File: config.mk
export PLATFORM = ihp-sg13g2
export DESIGN_NAME = lcd_ctrl
export DESIGN_NICKNAME = d
export VERILOG_FILES = /design/src/rtl/lcd_pkg.sv /design/src/rtl/lcd_timer.sv /design/src/rtl/lcd_ctrl.sv
export SDC_FILE = /design/constraint.sdc
export NUM_CORES = 1
export LEC_CHECK = 0
export BUFFER_PORTS_ARGS = -buffer_cell sg13g2_buf_2
export CAP_MARGIN = 10
export CELL_PAD_IN_SITES_DETAIL_PLACEMENT = 0
export CELL_PAD_IN_SITES_GLOBAL_PLACEMENT = 1
export CORE_MARGIN = 25
export CORE_UTILIZATION = 46
export CTS_BUF_LIST = sg13g2_buf_4
export DETAILED_ROUTE_END_ITERATION = 12
export PLACE_DENSITY_LB_ADDON = 0.12
export SETUP_SLACK_MARGIN = 0.2
export SLEW_MARGIN = 20
export SYNTH_ARGS = -nofsm -noshare
export SYNTH_HDL_FRONTEND = slang
export SYNTH_SLANG_ARGS = --single-unit
export TNS_END_PERCENT = 10
File: constraint.sdc
create_clock -name i_clk -period 2.5 [get_ports i_clk]
set_clock_uncertainty 0.1 [all_clocks]
set_input_delay 0.625 -clock i_clk [delete_from_list [all_inputs] [get_ports i_clk]]
set_output_delay 0.625 -clock i_clk [all_outputs]
set_load 0.02 [all_outputs]
File: src/rtl/lcd_pkg.sv
// Shared types and constants for the character-LCD write controller.
package lcd_pkg;

    // StInit is reachable only when LCD_INIT_SEQ_EN is defined.
    typedef enum logic [2:0] {
        StIdle,
        StSetup,
        StPulse,
        StHold,
        StWait,
        StInit
    } lcd_state_e;

    // Bit positions within the 32-bit LCD word.
    localparam int unsigned ON_BIT   = 31;
    localparam int unsigned RS_BIT   = 10;
    localparam int unsigned DATA_MSB = 7;
    localparam int unsigned DATA_LSB = 0;

    localparam logic [7:0] CMD_CLEAR = 8'h01;
    localparam logic [7:0] CMD_HOME  = 8'h02;

    // Power-up sequence: function set, display on, clear, entry mode (index 0 first).
    localparam int unsigned INIT_LEN = 4;
    localparam logic [INIT_LEN-1:0][7:0] INIT_ROM = {8'h06, 8'h01, 8'h0C, 8'h38};

    function automatic int unsigned max5(input int unsigned a, input int unsigned b,
                                         input int unsigned c, input int unsigned d,
                                         input int unsigned e);
        int unsigned m;
        m = a;
        if (b > m) m = b;
        if (c > m) m = c;
        if (d > m) m = d;
        if (e > m) m = e;
        return m;
    endfunction

    // Clear and home (0x03 also decodes as home) need the long execution wait.
    function automatic logic is_long_cmd(input logic rs, input logic [7:0] data);
        return !rs && (data == CMD_CLEAR || data == CMD_HOME || data == 8'h03);
    endfunction

endpackage

File: src/rtl/lcd_timer.sv
// Loadable down-counter that stops at zero; used for every state duration.
module lcd_timer #(
    parameter int unsigned WIDTH = 8
) (
    input  logic             i_clk,
    input  logic             i_rst,
    input  logic             i_load,
    input  logic [WIDTH-1:0] i_load_val,
    output logic [WIDTH-1:0] o_value,
    output logic             o_done
);

    logic [WIDTH-1:0] cnt_q;

    // Load on state entry, otherwise count down and hold at zero.
    always_ff @(posedge i_clk or posedge i_rst) begin
        if (i_rst) begin
            cnt_q <= '0;
        end else if (i_load) begin
            cnt_q <= i_load_val;
        end else if (cnt_q != '0) begin
            cnt_q <= cnt_q - 1'b1;
        end
    end

    assign o_value = cnt_q;
    assign o_done  = (cnt_q == '0);

endmodule

File: src/rtl/lcd_ctrl.sv
// HD44780-style LCD bus writer: setup, EN pulse, hold, execution wait per word.
// Define LCD_INIT_SEQ_EN to run the built-in power-up command sequence after reset.
module lcd_ctrl
    import lcd_pkg::*;
#(
    parameter int unsigned SETUP_CYC   = 4,
    parameter int unsigned EN_HIGH_CYC = 12,
    parameter int unsigned HOLD_CYC    = 2,
    parameter int unsigned EXEC_CYC    = 2000,
    parameter int unsigned CLEAR_CYC   = 82000
) (
    input  logic        i_clk,
    input  logic        i_rst,
    input  logic        i_wr_valid,
    input  logic [31:0] i_lcd_word,
    output logic        o_wr_ready,
    output logic        o_busy,
    output logic        o_lcd_on,
    output logic        o_lcd_rs,
    output logic        o_lcd_rw,
    output logic        o_lcd_en,
    output logic [7:0]  o_lcd_data
);

    localparam int unsigned CNT_W =
        $clog2(max5(SETUP_CYC, EN_HIGH_CYC, HOLD_CYC, EXEC_CYC, CLEAR_CYC) + 1);

    lcd_state_e       state_q, state_d;
    logic             on_q, on_d;
    logic             rs_q, rs_d;
    logic [7:0]       data_q, data_d;
    logic             ready_q, en_q, busy_q;
    logic             tmr_load;
    logic [CNT_W-1:0] tmr_val;
    logic [CNT_W-1:0] tmr_value;
    logic             tmr_done;
    logic             accept;
    logic             unused_bits;

    assign unused_bits = ^{i_lcd_word[30:11], i_lcd_word[9:8], tmr_value};
    assign accept      = i_wr_valid && ready_q;

`ifdef LCD_INIT_SEQ_EN
    logic       init_act_q, init_act_d;
    logic [1:0] init_idx_q, init_idx_d;
    localparam lcd_state_e RESET_STATE = StInit;
`else
    localparam lcd_state_e RESET_STATE = StIdle;
`endif

    lcd_timer #(
        .WIDTH(CNT_W)
    ) u_timer (
        .i_clk     (i_clk),
        .i_rst     (i_rst),
        .i_load    (tmr_load),
        .i_load_val(tmr_val),
        .o_value   (tmr_value),
        .o_done    (tmr_done)
    );

    // Next-state, latched bus values and timer load for each state entry.
    always_comb begin
        state_d  = state_q;
        on_d     = on_q;
        rs_d     = rs_q;
        data_d   = data_q;
        tmr_load = 1'b0;
        tmr_val  = '0;
`ifdef LCD_INIT_SEQ_EN
        init_act_d = init_act_q;
        init_idx_d = init_idx_q;
`endif
        case (state_q)
            StIdle: begin
                if (accept) begin
                    on_d = i_lcd_word[ON_BIT];
                    if (i_lcd_word[ON_BIT]) begin
                        rs_d     = i_lcd_word[RS_BIT];
                        data_d   = i_lcd_word[DATA_MSB:DATA_LSB];
                        state_d  = StSetup;
                        tmr_load = 1'b1;
                        tmr_val  = CNT_W'(SETUP_CYC - 1);
                    end
                end
            end
            StSetup: begin
                if (tmr_done) begin
                    state_d  = StPulse;
                    tmr_load = 1'b1;
                    tmr_val  = CNT_W'(EN_HIGH_CYC - 1);
                end
            end
            StPulse: begin
                if (tmr_done) begin
                    state_d  = StHold;
                    tmr_load = 1'b1;
                    tmr_val  = CNT_W'(HOLD_CYC - 1);
                end
            end
            StHold: begin
                if (tmr_done) begin
                    state_d  = StWait;
                    tmr_load = 1'b1;
                    tmr_val  = is_long_cmd(rs_q, data_q) ? CNT_W'(CLEAR_CYC - 1)
                                                         : CNT_W'(EXEC_CYC - 1);
                end
            end
            StWait: begin
                if (tmr_done) begin
                    state_d = StIdle;
`ifdef LCD_INIT_SEQ_EN
                    if (init_act_q) begin
                        if (init_idx_q == 2'(INIT_LEN - 1)) begin
                            init_act_d = 1'b0;
                        end else begin
                            init_idx_d = init_idx_q + 1'b1;
                            state_d    = StInit;
                        end
                    end
`endif
                end
            end
`ifdef LCD_INIT_SEQ_EN
            StInit: begin
                on_d     = 1'b1;
                rs_d     = 1'b0;
                data_d   = INIT_ROM[init_idx_q];
                state_d  = StSetup;
                tmr_load = 1'b1;
                tmr_val  = CNT_W'(SETUP_CYC - 1);
            end
`endif
            default: state_d = StIdle;
        endcase
    end

    // State and registered outputs; outputs follow state_d so they change with the state.
    always_ff @(posedge i_clk or posedge i_rst) begin
        if (i_rst) begin
            state_q <= RESET_STATE;
            on_q    <= 1'b0;
            rs_q    <= 1'b0;
            data_q  <= 8'h00;
            ready_q <= 1'b0;
            en_q    <= 1'b0;
            busy_q  <= 1'b0;
        end else begin
            state_q <= state_d;
            on_q    <= on_d;
            rs_q    <= rs_d;
            data_q  <= data_d;
            ready_q <= (state_d == StIdle);
            en_q    <= (state_d == StPulse);
            busy_q  <= (state_d != StIdle);
        end
    end

`ifdef LCD_INIT_SEQ_EN
    // Power-up sequence progress.
    always_ff @(posedge i_clk or posedge i_rst) begin
        if (i_rst) begin
            init_act_q <= 1'b1;
            init_idx_q <= 2'd0;
        end else begin
            init_act_q <= init_act_d;
            init_idx_q <= init_idx_d;
        end
    end
`endif

    assign o_wr_ready = ready_q;
    assign o_busy     = busy_q;
    assign o_lcd_on   = on_q;
    assign o_lcd_rs   = rs_q;
    assign o_lcd_rw   = 1'b0;
    assign o_lcd_en   = en_q;
    assign o_lcd_data = data_q;

endmodule

==> summary.md, run 1 <==
| Metric | Value |
|---|---|
| Metal2 Routed Length | `2890 um` |
| CP Class | `flop to flop` |
| Max_cap viols | `0` |
| H-Tree Depth | `3` |
| CTS Sinks | `33` |
| Vias in the first global route | `about 1,400` |
| Vias | `1,212` |
| Worst-skew pair later-pin latency | `~220 ps` |
| Status | `completed` |
| Worst Path Required | `2490 ps` |
| I/O Buffers | `25` |
| CTS tree | `built` |
| Vias/cell | `6.15` |
| Share of cells above drive strength 1 | `19.8%` |
| Post-synthesis sequential area ratio | `55.6%` |
| WL Metal3 | `2100 um` |
| CP dominant cell by count | `o21ai_1` |
| Sw Share | `26.9%` |
| Crit-path max FO | `8` |
| VDD IR-drop max | `approximately 3.7 mV` |
| GR Util All Layers | `under 10%` |
| Hold crit path type | `flop to flop` |
| Power Dens Cells | `roughly 570 nW/um2` |
| CP Capture Type | `flop` |
| Lkg Pwr | `0.181 uW` |
| Reg2Reg Depth | `4` |
| Yosys reg bits | `33` |
| Critical Path Start Type | `flop` |
| First-pass GRT wire length | `8510 um` |
| Crit path cell chain | `nor4_2, nand3_1, o21ai_1, o21ai_1` |
| Initial antenna violation count | `0` |
| Root buf cell | `buf_4` |
| Number of core rows | `20` |
| Clock slew at the register clock pins of the worst setup and hold paths | `40 ps` |
| Logic pwr share | `about 25%` |
| Filler cells | `~330` |
| GRT overflow | `0` |
| Die width | `~130 um` |
| CP endpoint | `u_timer.o_value[3]` |
| Ant. Diodes | `0` |
| Layout area overhead | `13.7%` |
| DR pass1 iterations | `5` |
| Mapped Nets | `189` |
| WL Metal4 | `89 um` |
| Layout Nets | `227` |
| Post-synthesis compound-gate area fraction | `9.86%` |
| Remaining DRCs | `0` |
| Fmax | `585 MHz` |
| Cts repair resizes | `0` |
| Clock network power share | `roughly 14%` |
| Reg-to-reg endpoint | `u_timer.o_value[3]` |
| DR WL/cell | `approximately 26 um` |
| HPWL after DPL | `3890 um` |
| Cell area after synthesis | `2910 um2` |
| RSZ-0062 raised after global routing | `false` |
| I/O pin count | `49` |
| # hold bufs at CTS | `0` |
| Psw | `about 510 uW` |
| Simple logic cell fraction of the synthesized area | `between 20 and 25%` |
| RR Startpoint | `u_timer.o_value[0]` |
| Yosys cell types | `28` |
| Hold Path Origin | `o_lcd_on` |
| Routed Antenna Nets | `0` |
| FF-to-FF setup slack | `790 ps` |
| Clock buffer depth | `2` |
| Worst Setup SP | `u_timer.o_value[0]` |
| Commonest cells after routing, fill and taps aside | `dfrbpq_1 (33), buf_2 (25), inv_1 (15), o21ai_1 (15), nor2_1 (12)` |
| Setup_tns | `0 ps` |
| Tcrit/Tclk final | `approximately two thirds` |
| YS warnings | `1` |
| Worst Tran Pin Value | `360 ps` |
| Mux contribution to synthesized area | `6.24%` |
| Largest net degree at the start of global routing | `9` |
| Die Height | `129 um` |
| Hold Vio Cnt, Final | `0` |
| Tap Count | `0` |
| Largest family of logic cells by synthesized area | `simple AND/OR/NAND/NOR gates` |
| Starting DRT DRC Count | `44` |
| RePlAce Congestion | `approximately 0.47` |
| Syn Inst Count | `roughly 150` |
| Final count of pins violating max slew | `0` |
| Final hold slack | `approximately 200 ps` |
| Total Routed Length | `around 5100 um` |
| Max-fanout violation count | `0` |
| Max_slew headroom | `85.6%` |
| Most common cell after layout, fill and taps aside | `dfrbpq_1` |
| Slowest stage delay, CP | `410 ps` |
| Critical Path AT | `approximately 1700 ps` |
| XOR/XNOR Fraction of Synth Area | `between 2 and 2.5%` |
| Die area | `16,800 um2` |
| Min Tclk post-route | `1710 ps` |
| CTS Buf Count | `9` |
| Initial Utilization | `about half` |
| Post-Syn Area per Cell | `about 19 um2` |
| Core area | `5950 um2` |
| Share of power burned in registers | `60.4%` |
| Max stage delay cell, worst path | `nand3_1` |
| Post-CTS setup buffers | `0` |
| Setup violators final | `0` |
| Internal power | `1380 uW` |
## worst max-delay path, delay by kind of cell, from the launching register on
kind            cells  cell delay (ps)
simple gates        2              730
flops               1              230
compound gates      2              520
## power groups by stage
stage | Sequential [uW] | Clock [uW] | Combinational, uW
floorplan | 1170 | 0 | 300
global placement | 1140 | 0 | 475
detailed placement | 1150 | 0 | 483
CTS | 1140 | 278 | 485
global route | 1160 | 302 | 542
finish | 1140 | 268 | 479
## worst min path at each step
| stage | slack [ps] | endpoint | depth (start not counted) |
|---|---|---|---|
| 4_1_cts | 210 | o_lcd_on | 2 |
| 3_5_place_dp | 190 | o_lcd_on | 2 |
| 2_1_floorplan | 190 | u_timer.o_value[9] | 2 |
| 6_report | 200 | o_lcd_on | 2 |
| 5_1_grt | 230 | o_lcd_on | 2 |
| 3_3_place_gp | 190 | o_lcd_on | 2 |
## cell usage after synthesis
library cell   n  share of area, %
dfrbpq_1      33                56
o21ai_1       15               4.7
nor2_1        12               3.0
mux2_1        10               6.2
inv_1          8               1.5
nand2_1        8               2.0
a21oi_1        7               2.2
a221oi_1       6               3.0
nand3_1        5               1.6
nor3_1         5               1.6
nand2b_1       4               1.2
nor4_1         4               1.5
or3_1          4               1.7
and3_1         3               1.3
buf_1          3              0.75
nand4_1        3               1.1
nor2b_1        3              0.94
nor4_2         3               2.2
xnor2_1        3               1.5
buf_2          2              0.62
nand3b_1       2              0.87
nor3_2         2               1.1
or2_1          2              0.62
or4_1          2               1.0
xor2_1         2               1.0
and2_1         1              0.31
buf_4          1              0.50
tielo          1              0.25
## layout make-up
class	count	area [um2]	share of cell area (%)
sequential	33	1620	48.9
multi-input combinational	106	1180	35.8
timing repair buffer	33	285	8.62
clock buffer	9	131	3.95
inverter	8	43.5	1.32
clock inverter	7	38.1	1.15
tie	1	7.26	0.220
## per-layer routing
metal   track usage [%]  part of all wire, %  vias up
Metal5                0                    0        -
Metal1                -                    -      658
Metal2             11.9                   57      534
Metal4                0                  1.8        0
Metal3             7.37                   41       20
## registers in the layout, indices dropped and copies added (netlist names)
signal	flops
o_wr_ready	1
o_lcd_data	8
o_lcd_on	1
u_timer.o_value	17
o_lcd_rs	1
state_q	3
o_lcd_en	1
o_busy	1
## cells by family (layout without fill, tap and decap cells)
logic type / count (synthesis) / after routing
compound gates: 28 / 28
xor+xnor: 5 / 5
buf+inv: 14 / 57
flops: 33 / 33
mux: 10 / 10
other cells: 1 / 1
simple gates: 63 / 63
## metrics by stage
step	total power, uW	cell area, um2	utilization, %	instances	setup WS [ps]
4_1_cts	1900	3310	55.5	197	769
2_1_floorplan	1470	2910	-	154	933
3_5_place_dp	1630	3140	52.7	181	648
5_1_grt	2010	3310	55.5	197	583
3_3_place_gp	1610	3140	52.7	181	672
6_report	1890	3310	55.5	197	791
Power figures use the tool's default switching activity.
==> run 2: changes to the inputs <==
--- a/config.mk
+++ b/config.mk
@@ -9,8 +9,9 @@
 export CAP_MARGIN = 10
 export CELL_PAD_IN_SITES_DETAIL_PLACEMENT = 0
 export CELL_PAD_IN_SITES_GLOBAL_PLACEMENT = 1
+export CORE_ASPECT_RATIO = 0.6
 export CORE_MARGIN = 25
-export CORE_UTILIZATION = 46
+export CORE_UTILIZATION = 43
 export CTS_BUF_LIST = sg13g2_buf_4
 export DETAILED_ROUTE_END_ITERATION = 12
 export PLACE_DENSITY_LB_ADDON = 0.12
==> constraint.sdc (replaced) <==
create_clock -name i_clk -period 1.8 [get_ports i_clk]
set_clock_uncertainty 0.1 [all_clocks]
set_input_delay 0.45 -clock i_clk [delete_from_list [all_inputs] [get_ports i_clk]]
set_output_delay 0.45 -clock i_clk [all_outputs]
set_load 0.02 [all_outputs]
==> run 2 against run 1 <==
Net effect:
- final cell count is 3.6% higher
- first-iteration DRC count is 89% higher
- global-route usage is 0.090 points higher
- hold slack better by 3.8 ps
- clock power is 41% higher
- largest power group unchanged
==> summary.md, run 2 (same netlist as run 1, synthesis figures left out) <==
| Metric | Value |
|---|---|
| Reg2Reg Depth | `5 (+1)` |
| Vias in the first global route | `1,397 (+3.4%)` |
| Fmax | `671 MHz (+15%)` |
| CP endpoint | `u_timer.o_value[15]` |
| Worst-skew pair later-pin latency | `230 ps (about the same)` |
| Min Tclk post-route | `1490 ps (-219 ps)` |
| Starting DRT DRC Count | `83 (+89%)` |
| Max_cap viols | `0 (unchanged)` |
| Finished Layout Cells | `204 (+3.6%)` |
| H-Tree Depth | `3 (unchanged)` |
| # placed instances | `188 (+3.9%)` |
| Critical Path AT | `1480 ps (-210 ps)` |
| Tap Count | `0 (unchanged)` |
| Layout area overhead | `15.6%` |
| CP Capture Type | `flop` |
| Total Routed Length | `5610 um (+11%)` |
| RSZ-0062 raised after global routing | `false` |
| Remaining DRCs | `0 (unchanged)` |
| HPWL after DPL | `4340 um (+12%)` |
| Largest net degree at the start of global routing | `9 (unchanged)` |
| Die width | `156 um (+21%)` |
| Crit-path max FO | `7 (-1)` |
| Critical Path Start Type | `flop` |
| CP Buf/Inv Count | `1 (+1)` |
| Reg-to-reg endpoint | `u_timer.o_value[15]` |
| Vias/cell | `6.23 (+1.2%)` |
| Crit path cell chain | `nor4_2, nand3_1, buf_1, or4_1, a21oi_1` |
| GR Util All Layers | `4.77% (+0.090 points)` |
| Final hold slack | `208 ps (+3.78 ps)` |
| Design area | `3360 um2 (+1.6%)` |
| Status | `completed` |
| Lkg Pwr | `0.206 uW (+14%)` |
| FF-to-FF setup slack | `310 ps (-480 ps)` |
| Share of cells above drive strength 1 | `20.1% (+0.30 points)` |
| Root buf cell | `buf_4` |
| Power Dens Cells | `797 nW/um2 (+40%)` |
| Post-CTS setup buffers | `0 (unchanged)` |
| Slowest stage delay, CP | `300 ps (-110 ps)` |
| Initial Utilization | `45.5% (-3.3 points)` |
| DR WL/cell | `27.5 um (+6.9%)` |
| Vias | `1,270 (+4.8%)` |
| First-pass GRT wire length | `9150 um (+7.5%)` |
| Worst Path Required | `1800 ps (-690 ps)` |
| Layout Nets | `234 (+3.1%)` |
| RR Startpoint | `u_timer.o_value[1]` |
| VDD IR-drop max | `6.96 mV (+87%)` |
| Largest register FFs | `17 (unchanged)` |
| Setup_tns | `0 ps (unchanged)` |
| Ant. Diodes | `0 (unchanged)` |
| Cts repair resizes | `0 (unchanged)` |
| CTS tree | `built` |
| DR pass1 iterations | `4 (-1)` |
| Final count of pins violating max slew | `0 (unchanged)` |
| Max stage delay cell, worst path | `nor4_2` |
| CP top delay family | `simple AND/OR/NAND/NOR gates` |
| CTS Buf Count | `9 (unchanged)` |
| Initial antenna violation count | `0 (unchanged)` |
| Core area | `6390 um2 (+7.3%)` |
| CP Class | `flop to flop` |
| Tcrit/Tclk final | `82.8% (+14 points)` |
| Max_slew headroom | `87.7% (+2.1 points)` |
| Worst Tran Pin Value | `309 ps (-51.6 ps)` |
| Most common cell after layout, fill and taps aside | `dfrbpq_1` |
| Die Height | `114 um (-12%)` |
| GRT overflow | `0 (unchanged)` |
| Routed Antenna Nets | `0 (unchanged)` |
| Clock slew at the register clock pins of the worst setup and hold paths | `40 ps (about the same)` |
| Hold crit path type | `flop to flop` |
| Worst Setup SP | `u_timer.o_value[1]` |
| Setup violators final | `0 (unchanged)` |
| I/O Buffers | `25 (unchanged)` |
| CTS Sinks | `33 (unchanged)` |
| Hold Vio Cnt, Final | `0 (unchanged)` |
| Area after DPL | `3190 um2 (+1.7%)` |
| Clock buffer depth | `2 (unchanged)` |
| Commonest cells after routing, fill and taps aside | `dfrbpq_1 (33), buf_2 (27), inv_1 (15), o21ai_1 (15), buf_1 (13)` |
| Max-fanout violation count | `0 (unchanged)` |
| # hold bufs at CTS | `0 (unchanged)` |
| RePlAce Congestion | `0.485 (+3.0%)` |
| CP Depth | `5 (+1)` |
| Die area | `17,800 um2 (+5.9%)` |
| Number of core rows | `16 (-20%)` |
| I/O pin count | `49 (unchanged)` |
| Finished Core Util | `52.6% (-2.9 points)` |
-- run 2: cell types whose count changed in the layout (fill, tap and decap cells not counted) --
| cell | previous run | this run |
|---|---|---|
| buf_2 | 25 | 27 |
| buf_1 | 8 | 13 |
-- run 2: tightest hold or removal path, cell delays in order (launching register included) --
cell and delay (ps):
dfrbpq_1 180, inv_1 30, o21ai_1 60
-- run 2: metrics by stage --
| step | worst slack (ps) | power [uW] |
|---|---|---|
| after floorplan | 408 | 2050 |
| after global placement | 349 | 2270 |
| after detailed placement | 330 | 2300 |
| after CTS | 313 | 2690 |
| after global routing | 204 | 2830 |
| final | 310 | 2680 |
-- run 2: area by class of cell --
type                    instances  area, um2
clock buffers                   9        131
clock inverters                 7       38.1
fillers                       361       3030
inverters                       8       43.5
multi-input cells             106       1180
flip-flops and latches         33       1620
tie cells                       1       7.26
repair buffers                 40        339
-- run 2: worst min path at each step --
stage                                     to               start  cells after the start
after floorplan           u_timer.o_value[9]  u_timer.o_value[9]                      2
after global placement              o_lcd_on            o_lcd_on                      2
after detailed placement            o_lcd_on            o_lcd_on                      2
after CTS                           o_lcd_on            o_lcd_on                      2
after global routing                o_lcd_on            o_lcd_on                      2
final                               o_lcd_on            o_lcd_on                      2
-- run 2: per-layer routing --
layer	vias up	share of wire [%]	track usage (%)	routed length, um
Metal3	10	46	7.69	2560
Metal1	676	-	-	-
Metal5	-	0	0	0
Metal4	0	0.70	0	39
Metal2	584	54	11.9	3010
-- run 2: where the power goes --
| group | internal [uW] | switching (uW) | total, uW |
|---|---|---|---|
| sequential | 1420 | 164 | 1590 |
| combinational | 309 | 402 | 711 |
| clock | 194 | 184 | 379 |
